### config.mk
export PLATFORM = ihp-sg13g2
export DESIGN_NAME = bus_arbiter
export DESIGN_NICKNAME = d
export VERILOG_FILES = /design/src/rtl/bus_pkg.sv /design/src/rtl/rr_pick.sv /design/src/rtl/bus_arbiter.sv
export SDC_FILE = /design/constraint.sdc
export NUM_CORES = 1
export LEC_CHECK = 0
export ABC_AREA = 1
export BUFFER_PORTS_ARGS = -buffer_cell sg13g2_buf_2
export CAP_MARGIN = 40
export CORE_MARGIN = 35
export CORE_UTILIZATION = 50
export DETAILED_ROUTE_END_ITERATION = 10
export PLACE_DENSITY_LB_ADDON = 0.25
export REMOVE_ABC_BUFFERS = 1
export SYNTH_ARGS = -nofsm -noshare
export SYNTH_HDL_FRONTEND = slang
export SYNTH_SLANG_ARGS = --single-unit
### constraint.sdc
create_clock -name clk -period 2.32 [get_ports clk]
set_clock_uncertainty 0.1 [all_clocks]
set_input_delay 0.232 -clock clk [delete_from_list [all_inputs] [get_ports clk]]
set_output_delay 0.232 -clock clk [all_outputs]
set_load 0.005 [all_outputs]
### src/rtl/bus_pkg.sv
// Shared types and helpers for the round-robin bus arbiter.
// Optional build macro used by bus_arbiter: BUS_ARB_CONTENTION_EN.
package bus_pkg;

    // Supported range for the number of requesting lanes.
    localparam int MIN_LANES = 2;
    localparam int MAX_LANES = 16;

    // Arbiter ownership state: nobody on the bus, or exactly one owner.
    typedef enum logic {
        IDLE  = 1'b0,
        OWNED = 1'b1
    } bus_state_e;

    // Width of a binary lane index (never narrower than one bit).
    function automatic int idx_w(input int n);
        return (n <= 2) ? 1 : $clog2(n);
    endfunction

    // True when a lane count lies inside the supported range.
    function automatic bit lanes_legal(input int n);
        return (n >= MIN_LANES) && (n <= MAX_LANES);
    endfunction

endpackage

### src/rtl/rr_pick.sv
// Combinational round-robin finder: starting one past i_ptr and wrapping
// modulo LANES, returns the first lane whose request is high and whose
// exclude bit is clear.
module rr_pick
    import bus_pkg::*;
#(
    parameter  int LANES = 4,
    localparam int IW    = idx_w(LANES)
) (
    input  logic [LANES-1:0] i_req,
    input  logic [IW-1:0]    i_ptr,
    input  logic [LANES-1:0] i_excl,
    output logic             o_found,
    output logic [LANES-1:0] o_onehot,
    output logic [IW-1:0]    o_index
);

    logic [LANES-1:0] w_cand;
    logic [IW-1:0]    w_j;

    assign w_cand = i_req & ~i_excl;

    // Walk ptr+1, ptr+2, ... and latch the first eligible lane.
    always_comb begin
        o_found  = 1'b0;
        o_onehot = '0;
        o_index  = '0;
        w_j      = '0;
        for (int k = 1; k <= LANES; k++) begin
            w_j = IW'((int'(i_ptr) + k) % LANES);
            if (!o_found && w_cand[w_j]) begin
                o_found      = 1'b1;
                o_onehot[w_j] = 1'b1;
                o_index      = w_j;
            end
        end
    end

endmodule

### src/rtl/bus_arbiter.sv
// Registered round-robin arbiter for a shared WIDTH-bit bus.
// One lane is granted per cycle; its data, a valid flag and its index are
// registered onto the bus. With HOLD=1 the owner keeps the bus while it
// requests, up to HOLD_MAX cycles when someone else is waiting.
// Optional build macro: BUS_ARB_CONTENTION_EN adds a 16-bit saturating
// count of cycles in which some requesting lane was left ungranted.
module bus_arbiter
    import bus_pkg::*;
#(
    parameter  int WIDTH    = 8,
    parameter  int LANES    = 4,
    parameter  int HOLD     = 1,
    parameter  int HOLD_MAX = 4,
    localparam int IW       = idx_w(LANES)
) (
    input  logic                   clk,
    input  logic                   rst_n,
    input  logic [LANES-1:0]       lane_req,
    input  logic [LANES*WIDTH-1:0] lane_data,
    output logic [LANES-1:0]       lane_grant,
    output logic [WIDTH-1:0]       bus_data,
    output logic                   bus_valid,
    output logic [IW-1:0]          bus_owner,
    output bus_state_e             dbg_state
`ifdef BUS_ARB_CONTENTION_EN
    ,
    output logic [15:0]            contention_cnt
`endif
);

    // Handshake: no ready path. A lane requests by holding lane_req high;
    // it owns the bus for a cycle when lane_grant/bus_valid show it after
    // the sampling edge, and lane_data is taken at that same edge.

    localparam bit LANES_OK = lanes_legal(LANES);
    localparam int CW       = $clog2(HOLD_MAX + 2);
    localparam logic [CW-1:0] LIMIT = (HOLD_MAX > 0) ? CW'(HOLD_MAX - 1) : '0;
    localparam logic [CW-1:0] SAT   = CW'(HOLD_MAX);

    bus_state_e       r_state;
    logic [LANES-1:0] r_grant;
    logic [WIDTH-1:0] r_data;
    logic [IW-1:0]    r_owner;
    logic [IW-1:0]    r_ptr;
    logic [CW-1:0]    r_hold_cnt;

    bus_state_e       w_state_nxt;
    logic [LANES-1:0] w_grant_nxt;
    logic [WIDTH-1:0] w_data_nxt;
    logic [IW-1:0]    w_owner_nxt;
    logic [IW-1:0]    w_ptr_nxt;
    logic [CW-1:0]    w_cnt_nxt;

    logic [LANES-1:0] w_req;
    logic             w_owner_req;
    logic             w_others;
    logic             w_at_limit;
    logic             w_keep;
    logic             w_force;
    logic [LANES-1:0] w_excl;
    logic             w_found;
    logic [LANES-1:0] w_pick_onehot;
    logic [IW-1:0]    w_pick_index;

    // An out-of-range lane count never grants anything.
    assign w_req       = LANES_OK ? lane_req : '0;
    assign w_owner_req = |(w_req & r_grant);
    assign w_others    = |(w_req & ~r_grant);
    // >= rather than == so a saturated counter still yields to a late contender.
    assign w_at_limit  = (HOLD_MAX > 0) && (r_hold_cnt >= LIMIT) && w_others;
    assign w_keep      = (r_state == OWNED) && (HOLD != 0) && w_owner_req && !w_at_limit;
    assign w_force     = (r_state == OWNED) && (HOLD != 0) && w_owner_req && w_at_limit;
    assign w_excl      = w_force ? r_grant : '0;

    rr_pick #(
        .LANES (LANES)
    ) u_pick (
        .i_req    (w_req),
        .i_ptr    (r_ptr),
        .i_excl   (w_excl),
        .o_found  (w_found),
        .o_onehot (w_pick_onehot),
        .o_index  (w_pick_index)
    );

    // Next-state: keep the owner, re-arbitrate without a bubble, or go idle.
    always_comb begin
        w_state_nxt = IDLE;
        w_grant_nxt = '0;
        w_owner_nxt = '0;
        w_ptr_nxt   = r_ptr;
        w_cnt_nxt   = '0;
        if (w_keep) begin
            w_state_nxt = OWNED;
            w_grant_nxt = r_grant;
            w_owner_nxt = r_owner;
            w_cnt_nxt   = (r_hold_cnt >= SAT) ? r_hold_cnt : r_hold_cnt + 1'b1;
        end else if (w_found) begin
            w_state_nxt = OWNED;
            w_grant_nxt = w_pick_onehot;
            w_owner_nxt = w_pick_index;
            w_ptr_nxt   = w_pick_index;
        end
    end

    // Winner's data as sampled at the same edge; zero when nobody wins.
    always_comb begin
        w_data_nxt = '0;
        for (int i = 0; i < LANES; i++) begin
            if (w_grant_nxt[i]) begin
                w_data_nxt = lane_data[i*WIDTH +: WIDTH];
            end
        end
    end

    // State, grant, bus and pointer registers.
    always_ff @(posedge clk or negedge rst_n) begin
        if (!rst_n) begin
            r_state    <= IDLE;
            r_grant    <= '0;
            r_data     <= '0;
            r_owner    <= '0;
            r_ptr      <= IW'(LANES - 1);
            r_hold_cnt <= '0;
        end else begin
            r_state    <= w_state_nxt;
            r_grant    <= w_grant_nxt;
            r_data     <= w_data_nxt;
            r_owner    <= w_owner_nxt;
            r_ptr      <= w_ptr_nxt;
            r_hold_cnt <= w_cnt_nxt;
        end
    end

    assign lane_grant = r_grant;
    assign bus_data   = r_data;
    assign bus_valid  = (r_state == OWNED);
    assign bus_owner  = r_owner;
    assign dbg_state  = r_state;

`ifdef BUS_ARB_CONTENTION_EN
    logic [15:0] r_cont;

    // Count cycles where a requesting lane is left without the grant.
    always_ff @(posedge clk or negedge rst_n) begin
        if (!rst_n) begin
            r_cont <= '0;
        end else if ((|(w_req & ~w_grant_nxt)) && (r_cont != 16'hFFFF)) begin
            r_cont <= r_cont + 16'd1;
        end
    end

    assign contention_cnt = r_cont;
`endif

endmodule

---- Yosys cells after proc, flatten, opt, wreduce, memory -nomap -nowiden ----
Cells that the tools add are included.
Widths: inputs -> output; s select.
storage, ports and cells
  logic and storage cells ................. 89
  output and inout port bits .............. 16
  input bits .............................. 38
  register bits after elaboration ......... 20
cells by class
  magnitude comparators ................... 10
  add/sub/neg operators ................... 5
  bitwise logic cells ..................... 9
  reduce and logical (&&, ||, !) cells .... 18
  equal/unequal tests ..................... 1
  mux-type cells .......................... 40
operators by type and width
  cell                 number
  $mux 8               4
  $mux 4               7
  $mux 1               14
  $and 4x4->4          3
  $lt 2x3->1 const B   4
  $or 4x4->4           3
  $logic_and 1x1->1    11
  $mux 2               5
  $bmux 1 s2           4
  $demux 1 s2          4
  $ge 2x1->1 const B   4
  $not 4->4            2
  $reduce_or 4->1      2
  $mux 3               2
  $add 2x1->2 const B  2
  $add 2x2->2 const B  2
  $logic_not 1->1      4
  $add 3x1->3 const B  1
  $ge 3x2->1 const B   1
  $ge 3x3->1 const B   1
  $ne 2x2->1 const B   1
  $reduce_and 2->1     1
  $not 1->1            1

---- Longest topological paths before layout ----
Gate-level depths: netlist (run 1).
  depth after elaboration ................. 26
  gate-level depth with buffers ........... 20

---- Modules after synthesis ----
Synthesis (run 1) repeated with hierarchy kept, for this count alone.
unflattened totals
  cells, all modules ...................... 237
  area, all modules ....................... 2866.7 sq um
by module, submodules not included
  module       area each (sq um)  instances  cells an instance  sequential area each (sq um)
  bus_arbiter  2130.1             1          152                979.8
  rr_pick      736.6              1          85                 0.0

---- Worst setup path after synthesis (run 1) ----
OpenSTA, ideal clock, no wires.
  path kind ............................... reg2reg
  start ................................... register r_hold_cnt[0]
  end ..................................... register r_data[0], in the netlist bus_data[0]
  setup slack ............................. 570 ps
  stages on the path, launching flop included .. 17
  arrival time ............................ 1532 ps
  clock period less this slack ............ 1750 ps
  data required time ...................... 2101 ps
  path buffers ............................ 0
  cell sequence ........................... dfrbpq_1 inv_2 o21ai_1 nor2b_2 nand3_1 nand3_1 nand2_1 nand2_2 nand2_2 nand3_1 nand2_2 nor3_2 nor2_2 nor2_1 nand2_1 nand2_1 nand2_1
RTL lines
  item                              line                text
  start: declaration                bus_arbiter.sv:45   logic [CW-1:0] r_hold_cnt;
  start signal: assignment          bus_arbiter.sv:131  r_hold_cnt <= w_cnt_nxt;
  $ge 3x2->1 *                      bus_arbiter.sv:70   assign w_at_limit = (HOLD_MAX > 0) && (r_hold_cnt >= LIMIT) && w_others;
  $logic_and 1x1->1 *               bus_arbiter.sv:70
  $logic_and 1x1->1                 bus_arbiter.sv:72   assign w_force = (r_state == OWNED) && (HOLD != 0) && w_owner_req && w_at_limit;
  $mux 4                            bus_arbiter.sv:73   assign w_excl = w_force ? r_grant : '0;
  $not 4->4                         rr_pick.sv:21       assign w_cand = i_req & ~i_excl;
  $and 4x4->4                       rr_pick.sv:21
  $bmux 1 s2                        rr_pick.sv:31       if (!o_found && w_cand[w_j]) begin
  $mux 1 (implied by the code)      rr_pick.sv:31
  (+7 left out)                     -
  $logic_not 1->1                   rr_pick.sv:31
  $logic_and 1x1->1                 rr_pick.sv:31
  $mux 4 or $mux 1 (tied branches)  rr_pick.sv:31
  $mux 4                            bus_arbiter.sv:98   end else if (w_found) begin
  $mux 4 *                          bus_arbiter.sv:93   if (w_keep) begin
  via w_grant_nxt[2]                bus_arbiter.sv:48   logic [LANES-1:0] w_grant_nxt;
  $mux 8 * (2 in series)            bus_arbiter.sv:110  if (w_grant_nxt[i]) begin
  via w_data_nxt[0]                 bus_arbiter.sv:49   logic [WIDTH-1:0] w_data_nxt;
  end signal: assignment            bus_arbiter.sv:128  r_data <= w_data_nxt;
  end: declaration                  bus_arbiter.sv:42   logic [WIDTH-1:0] r_data;
Mark *: on every way through the listed nets, which the timed path passes. The rest lies on a longest branch. The select of a mux whose other input is x is not followed.
A chain may end at the register's enable or synchronous reset.

---- Final worst setup path (run 1) ----
  start ................................... register r_hold_cnt[0]
  end ..................................... register r_data[5], in the netlist bus_data[5]
Same word-level chain as after synthesis.

==> results.json, run 1 <==
{
  "status": "complete, no violations",
  "grt_setup_unrepaired": "no",
  "end_kind": "flip-flop",
  "drcViolationCount": 0,
  "min_period_over_period_pct": 89.8,
  "maxSlewHeadroom_pct": 88.6,
  "slew_violations": 0,
  "wirelength_mm": 7.26,
  "start_kind": "flip-flop",
  "numCtsBuffers": 5,
  "setup_tns_ns": 0,
  "first_pass_iters": 4,
  "worstPathMaxFanout": 8,
  "period_needed_ns": 2.08,
  "num_vias": 1754,
  "grt_pass1_wl_mm": 11.0,
  "cts_max_path_buffers": 2,
  "cts.sinks": 20,
  "cpLargestDelayFamily": "simple AND/OR/NAND/NOR gates",
  "hold_viol": 0,
  "num_antenna_cells": 0,
  "slowest_delay_ns": 0.20,
  "cts_tree": "done",
  "synth-seq-cells": 20,
  "worst_path_max_delay_cell": "dfrbpq_1",
  "syn_area_um2": 2930,
  "syn_avg_cell_area_um2": 11.4,
  "drive_above_1_share_pct": 24.9,
  "io_pins": 54,
  "n_fill_cell": 310,
  "cts_setup_buffers": 0,
  "drv_fanout": 0,
  "die_area_um2": 21500,
  "worstMarginPinSlew_ns": 0.287,
  "holdBufCountCts": 0,
  "ant_nets": 0,
  "drt-vias-per-instance": 5.40,
  "grt_usage_pct": 4.47,
  "dieWidth_um": 147,
  "post_cts_resized": 0,
  "portBuffers": 53,
  "synthDistinctLibCells": 21,
  "layout.nets": 365,
  "areaGrowthSynthToFinish_pct": 19.7,
  "core_um2": 5480,
  "gp_congestion": 0.556,
  "htree_num_levels": 2,
  "hpwlAfterDp_mm": 6.28,
  "setup_viol": 0,
  "fin_area_um2": 3510,
  "rows": 19,
  "cp.required_ns": 2.29,
  "wl_metal4_um": 196,
  "grt_max_degree": 9,
  "wl_metal3_mm": 3.68,
  "arrival_ns": 2.05,
  "maxCapViolations": 0,
  "wire_per_inst_um": 22.3,
  "chipHeight_um": 147,
  "seq_area_frac_synth_pct": 33.4,
  "path_buf_inv": 3,
  "clkSlewWorstSetupHoldPaths_ns": 0.04,
  "path_cells": "inv_2 > o21ai_1 > nor2b_2 > nand3_1 > nand3_1 > nand2_1 > nor2_2 > nand2_2 > nor2_2 > inv_2 > nor2b_2 > nor3_2 > nor2_2 > buf_1 > nor2_1 > nand2_1 > nand2_1 > nand2_1",
  "hold_path_class": "primary input to flip-flop",
  "critPathMostFrequentCell": "nand2_1",
  "start_util_pct": 53.5,
  "critical_path_class": "flip-flop to flip-flop",
  "nWellTaps": 0,
  "timing.fmax_mhz": 480,
  "grt-ovfl-total": 0,
  "cts_root_buf": "buf_4",
  "syn_inst": 257,
  "clk_latency_ns": 0.18,
  "place_area_um2": 3440,
  "ys_warn_count": 1,
  "antenna_found_initial": 0,
  "wl_metal2_mm": 3.38,
  "grt_pass1_vias": 1709,
  "drt_iter0_drc": 114
}
-- cells by family after synthesis --
group,after synthesis,share of synthesized area (%)
buf+inv,34,8.48
flops,20,33.4
compound gates,12,3.96
mux,2,1.24
simple gates,189,52.9
-- placed cells by master (no fill, tap or decap), drive strengths merged --
master and count:
nor2b 5, buf 73, nand3 28, dfrbpq 20
o21ai 3, inv 29, nand2 89, mux2 2
nor2 41, and2 3, a22oi 2, nor3 23
a21oi 6, a21o 1
-- per-layer routing --
layer	GRT usage (%)	vias to the layer above	part of all wire [%]
Metal5	0	-	0
Metal3	8.24	30	51
Metal4	0	0	2.7
Metal2	9.78	763	47
Metal1	-	961	-
-- cell type report --
| type | instances | area [um2] | share of cell area, % |
|---|---|---|---|
| multi-input cells | 203 | 1700 | 48.5 |
| flip-flops and latches | 20 | 980 | 27.9 |
| repair buffers | 68 | 590 | 16.8 |
| inverters | 29 | 165 | 4.70 |
| clock buffers | 5 | 72.6 | 2.07 |
-- tightest hold or removal path: stages --
cell,delay [ns]
buf_2,0.06
nand2_1,0.03
nand2_1,0.04
-- synthesized netlist by cell type --
| library cell | instances | area (um2) |
|---|---|---|
| nand2_2 | 8 | 87.1 |
| dfrbpq_1 | 20 | 980 |
| nor2b_2 | 4 | 50.8 |
| inv_2 | 4 | 29.0 |
| nand3_1 | 28 | 254 |
| nor2_1 | 35 | 254 |
| buf_4 | 2 | 29.0 |
| buf_1 | 1 | 7.26 |
| a21oi_1 | 6 | 54.4 |
| a21o_1 | 1 | 12.7 |
| and2_1 | 3 | 27.2 |
| nor2b_1 | 1 | 9.07 |
| nand2_1 | 81 | 588 |
| nor3_1 | 22 | 200 |
| a22oi_1 | 2 | 21.7 |
| nor3_2 | 1 | 16.3 |
| buf_8 | 2 | 47.2 |
| mux2_1 | 2 | 36.3 |
| nor2_2 | 6 | 65.3 |
| o21ai_1 | 3 | 27.2 |
| inv_1 | 25 | 136 |
-- state kept, by name, summed over array words and instances, names as in the netlist --
name,cells
bus_data,8
r_ptr,2
bus_owner,2
lane_grant,4
bus_valid,1
r_hold_cnt,3
-- metrics by stage --
step	util, %	std cells	setup WS, ns	hold WS [ns]
floorplan	-	252	0.458	0.180
global placement	62.7	320	0.203	0.196
detailed placement	62.7	320	0.187	0.200
CTS	64.1	325	0.246	0.112
global route	64.1	325	0.0233	0.110
finish	64.1	325	0.236	0.115
-- path summary, 6_finish.rpt --
path	from	endpoint	slack [ns]	cells after the start
setup / recovery	r_hold_cnt[0]$_DFFE_PN0P_	bus_data[5]$_DFF_PN0_	0.24	18
hold / removal	lane_data[31]	bus_data[7]$_DFF_PN0_	0.12	3
setup reg to reg	r_hold_cnt[0]$_DFFE_PN0P_	bus_data[5]$_DFF_PN0_	0.24	18
hold reg to reg	r_hold_cnt[1]$_DFFE_PN0P_	r_hold_cnt[1]$_DFFE_PN0P_	0.21	2
max in group asynchronous	rst_n	bus_data[2]$_DFF_PN0_	1.65	2
min in group asynchronous	rst_n	bus_data[3]$_DFF_PN0_	0.18	1
Power of run 1 is left out: the tool's default activity adds up to more than one toggle a clock period on the data nets, which glitch-free logic cannot reach.
==> run 2, diff against run 1 <==
CTS_BUF_LIST = sg13g2_buf_8 sg13g2_buf_16   (was not set)
==> run 2 against run 1 <==
Against the previous run:
- critical path depth did not move
- non-clock buffer count did not move
- cell count did not move
- sequential share of layout area fell by 0.36 points
- maximum frequency barely moved
- global-route usage barely moved
- core utilization rose by 0.83 points
- critical path type unchanged
- critical endpoint unchanged
==> results.json, run 2 (synthesis gave the netlist of run 1 again) <==
{
  "holdBufCountCts": 0,
  "grt_pass1_vias": 1716,
  "wire_per_inst_um": 22.5,
  "post_cts_resized": 0,
  "dieWidth_um": 147,
  "rows": 19,
  "num_antenna_cells": 0,
  "cp.required_ns": 2.24,
  "die_area_um2": 21500,
  "htree_num_levels": 2,
  "n_fill_cell": 305,
  "num_vias": 1763,
  "drt-vias-per-instance": 5.42,
  "nWellTaps": 0,
  "slew_violations": 0,
  "wl_metal2_mm": 3.50,
  "portBuffers": 53,
  "wl_metal4_um": 120,
  "start_kind": "flip-flop",
  "grt_pass1_wl_mm": 11.1,
  "maxSlewHeadroom_pct": 88.6,
  "timing.fmax_mhz": 480,
  "grt_usage_pct": 4.51,
  "cts_setup_buffers": 0,
  "cts_max_path_buffers": 2,
  "layout_commonest_cell": "nand2_1",
  "status": "complete, no violations",
  "wl_metal3_mm": 3.71,
  "drt_iter0_drc": 105,
  "end_kind": "flip-flop",
  "arrival_ns": 2.01,
  "drive_above_1_share_pct": 24.9,
  "layout_common_cells": "nand2_1, buf_2, nor2_1",
  "worstPathMaxFanout": 8,
  "ant_nets": 0,
  "cts_tree": "done",
  "setup_tns_ns": 0,
  "first_pass_iters": 4,
  "maxCapViolations": 0,
  "cts_root_buf": "buf_8",
  "grt_max_degree": 9,
  "chipHeight_um": 147,
  "largest_register_ffs": 8,
  "drcViolationCount": 0,
  "critical_path_class": "flip-flop to flip-flop",
  "clkSlewWorstSetupHoldPaths_ns": 0.03,
  "hold_viol": 0,
  "grt-ovfl-total": 0,
  "cts.sinks": 20,
  "drv_fanout": 0,
  "wirelength_mm": 7.32,
  "io_pins": 54,
  "worstMarginPinSlew_ns": 0.287,
  "grt_setup_unrepaired": "no",
  "gp_congestion": 0.556,
  "clk_latency_ns": 0.14,
  "antenna_found_initial": 0,
  "layout.nets": 365,
  "min_period_over_period_pct": 89.9,
  "period_needed_ns": 2.08,
  "hpwlAfterDp_mm": 6.28,
  "hold_path_class": "primary input to flip-flop",
  "numCtsBuffers": 5,
  "core_um2": 5480,
  "areaGrowthSynthToFinish_pct": 21.3,
  "setup_viol": 0,
  "start_util_pct": 53.5
}
-- run 2: changes by cell type in the layout (fill, tap and decap cells not counted) --
cell	previous run	this run
buf_4	5	0
buf_8	0	5
-- run 2: cell type report --
class | instances | area, um2 | share of cell area [%]
inverters | 29 | 165 | 4.64
flip-flops and latches | 20 | 980 | 27.6
multi-input cells | 203 | 1700 | 47.9
clock buffers | 5 | 118 | 3.32
repair buffers | 68 | 590 | 16.6
-- run 2: worst paths after layout --
path                                            from                        end  slack, ns  cells past startpoint
max                        r_hold_cnt[0]$_DFFE_PN0P_      bus_data[5]$_DFF_PN0_       0.24                     18
min                                    lane_data[31]      bus_data[7]$_DFF_PN0_       0.16                      3
max reg2reg                r_hold_cnt[0]$_DFFE_PN0P_      bus_data[5]$_DFF_PN0_       0.24                     18
min reg2reg                r_hold_cnt[1]$_DFFE_PN0P_  r_hold_cnt[1]$_DFFE_PN0P_       0.20                      2
max in group asynchronous                      rst_n      bus_data[2]$_DFF_PN0_       1.59                      2
min in group asynchronous                      rst_n      bus_data[3]$_DFF_PN0_       0.22                      1
-- run 2: critical path, stage by stage, from the launching register on --
cell and delay, ns:
dfrbpq_1 0.19, inv_2 0.04, o21ai_1 0.11, nor2b_2 0.18, nand3_1 0.20, nand3_1 0.11
nand2_1 0.10, nor2_2 0.15, nand2_2 0.10, nor2_2 0.11, inv_2 0.05, nor2b_2 0.05
nor3_2 0.05, nor2_2 0.05, buf_1 0.16, nor2_1 0.07, nand2_1 0.06, nand2_1 0.06
nand2_1 0.04
-- run 2: per-stage QoR --
| stage | hold slack [ns] | worst slack (ns) | instances | instance area [um2] | utilization [%] |
|---|---|---|---|---|---|
| after floorplan | 0.180 | 0.458 | 252 | 2850 | - |
| after global placement | 0.196 | 0.203 | 320 | 3440 | 62.7 |
| after detailed placement | 0.200 | 0.187 | 320 | 3440 | 62.7 |
| after CTS | 0.157 | 0.247 | 325 | 3560 | 64.9 |
| after global routing | 0.161 | 0.0313 | 325 | 3560 | 64.9 |
| final | 0.160 | 0.235 | 325 | 3560 | 64.9 |
-- run 2: metal layers --
metal	track usage [%]	up-vias	part of all wire [%]
Metal5	0	-	0
Metal4	0	0	1.6
Metal3	8.32	22	51
Metal2	9.82	779	48
Metal1	-	962	-
Power of run 2 is left out for the same reason.
==> run 3, diff against run 2 <==
GPL_TIMING_DRIVEN = 0   (was not set)
==> run 3 against run 2 <==
Against the previous run:
- flip-flop and latch count did not move
- worst setup slack lost 0.046 ns
- critical path depth decreased by 1
- register-to-register slack worse by 0.05 ns
- cell area rose by 2.4%
- sequential share of layout area down 0.66 points
- wire length increased by 2.8%
- highest routed layer unchanged
==> results.json, run 3 (synthesis gave the netlist of run 1 again) <==
{
  "status": "complete, no violations",
  "num_antenna_cells": 0,
  "layout_commonest_cell": "nand2_1",
  "cts.sinks": 20,
  "hold_path_end": "bus_data[5]$_DFF_PN0_",
  "ff2ff_path_depth": 17,
  "ant_nets": 0,
  "layout_common_cells": "nand2_1, buf_2, nor2_1",
  "cts_tree": "done",
  "drv_fanout": 0,
  "wirelength_mm": 7.53,
  "hold_path_class": "primary input to flip-flop",
  "cp.required_ns": 2.24,
  "r2r_slack_ns": 0.19,
  "worstMarginPinSlew_ns": 0.308,
  "critical_path_class": "flip-flop to flip-flop",
  "layout.nets": 374,
  "cts_root_buf": "buf_8",
  "clk_latency_ns": 0.14,
  "first_pass_iters": 4,
  "slew_violations": 0,
  "portBuffers": 53,
  "period_needed_ns": 2.13,
  "core_um2": 5480,
  "holdBufCountCts": 0,
  "drive_above_1_share_pct": 26.3,
  "grt-ovfl-total": 0,
  "hpwlAfterDp_mm": 6.34,
  "io_pins": 54,
  "dp_cells": 323,
  "htree_num_levels": 2,
  "whs_path_depth": 3,
  "dieWidth_um": 147,
  "drt_iter0_drc": 121,
  "worstPathMaxFanout": 8,
  "start_util_pct": 53.5,
  "gp_congestion": 0.552,
  "fin_cells": 334,
  "cts_max_path_buffers": 2,
  "num_vias": 1755,
  "drt-vias-per-instance": 5.25,
  "arrival_ns": 2.05,
  "timing.fmax_mhz": 469,
  "r2r_start": "r_hold_cnt[0]$_DFFE_PN0P_",
  "grt_pass1_wl_mm": 11.2,
  "r2r_end": "bus_data[7]$_DFF_PN0_",
  "start_kind": "flip-flop",
  "hold_viol": 0,
  "hp-start": "lane_data[29]",
  "end_kind": "flip-flop",
  "setup.worst_path.start": "r_hold_cnt[0]$_DFFE_PN0P_",
  "areaGrowthSynthToFinish_pct": 24.3,
  "setup_viol": 0,
  "nWellTaps": 0,
  "die_area_um2": 21500,
  "min_period_over_period_pct": 91.8,
  "grt_usage_pct": 4.58,
  "chipHeight_um": 147,
  "wire_per_inst_um": 22.5,
  "grt_pass1_vias": 1732,
  "largest_register_ffs": 8,
  "antenna_found_initial": 0,
  "maxSlewHeadroom_pct": 87.7,
  "drcViolationCount": 0,
  "clkSlewWorstSetupHoldPaths_ns": 0.02,
  "rows": 19,
  "grt_max_degree": 9,
  "maxCapViolations": 0,
  "numCtsBuffers": 5
}
[run 3: changes by cell type in the layout (fill, tap and decap cells not counted), sizes merged]
| cell | previous run | this run |
|---|---|---|
| buf | 73 | 82 |
[run 3: timing repair]
| action | CTS | global route |
|---|---|---|
| resized for setup | 1 | 7 |
| setup buffers | 0 | 6 |
| endpoints found under the setup margin | 8 | 8 |
| pin swaps | 0 | 4 |
| endpoints found under the hold margin | 0 | 0 |
| gates cloned | 0 | 0 |
[run 3: how the worst max path moves through the flow]
stage | to | slack [ns] | depth (start not counted)
6_report | bus_data[7]$_DFF_PN0_ | 0.19 | 17
5_1_grt | bus_data[3]$_DFF_PN0_ | -0.02 | 17
4_1_cts | bus_data[4]$_DFF_PN0_ | 0.02 | 20
3_5_place_dp | bus_data[0]$_DFF_PN0_ | -0.04 | 20
3_3_place_gp | bus_data[7]$_DFF_PN0_ | -0.02 | 16
2_1_floorplan | bus_data[0]$_DFF_PN0_ | 0.46 | 14
[run 3: layer usage]
layer	GRT usage (%)	up-vias	part of all wire (%)	wire, um
Metal1	-	984	-	-
Metal2	10.7	727	49	3690
Metal3	7.87	44	48	3640
Metal4	0	0	2.6	198
Metal5	0	-	0	0
[run 3: layout make-up]
type | count | area [um2]
sequential | 20 | 980
multi-input combinational | 203 | 1710
clock buffer | 5 | 118
inverter | 29 | 165
timing repair buffer | 77 | 670
fill | 309 | 1840
[run 3: per-stage QoR]
step / setup slack (ns) / cell area (um2) / TNS (ns) / utilization, % / hold slack, ns
4_1_cts: 0.0164 / 3580 / 0 / 65.3 / 0.154
2_1_floorplan: 0.458 / 2850 / 0 / - / 0.180
6_report: 0.189 / 3640 / 0 / 66.5 / 0.160
5_1_grt: -0.0227 / 3640 / -0.0914 / 66.5 / 0.156
3_5_place_dp: -0.0444 / 3460 / -0.255 / 63.1 / 0.199
3_3_place_gp: -0.0173 / 3330 / -0.0581 / 60.7 / 0.195
[run 3: worst max-delay path: stages, from the launching register on]
cell and delay [ns]:
dfrbpq_1 0.20, inv_2 0.04, o21ai_1 0.12, nor2b_2 0.17
nand3_1 0.19, nand3_1 0.10, nand2_1 0.11, nor2_2 0.13
buf_1 0.13, nand2_1 0.08, o21ai_1 0.09, nor2b_1 0.05
a22oi_1 0.07, buf_1 0.16, buf_2 0.15, nor2_1 0.05
nand2_1 0.05, nand2_1 0.04
Power of run 3 is left out for the same reason.
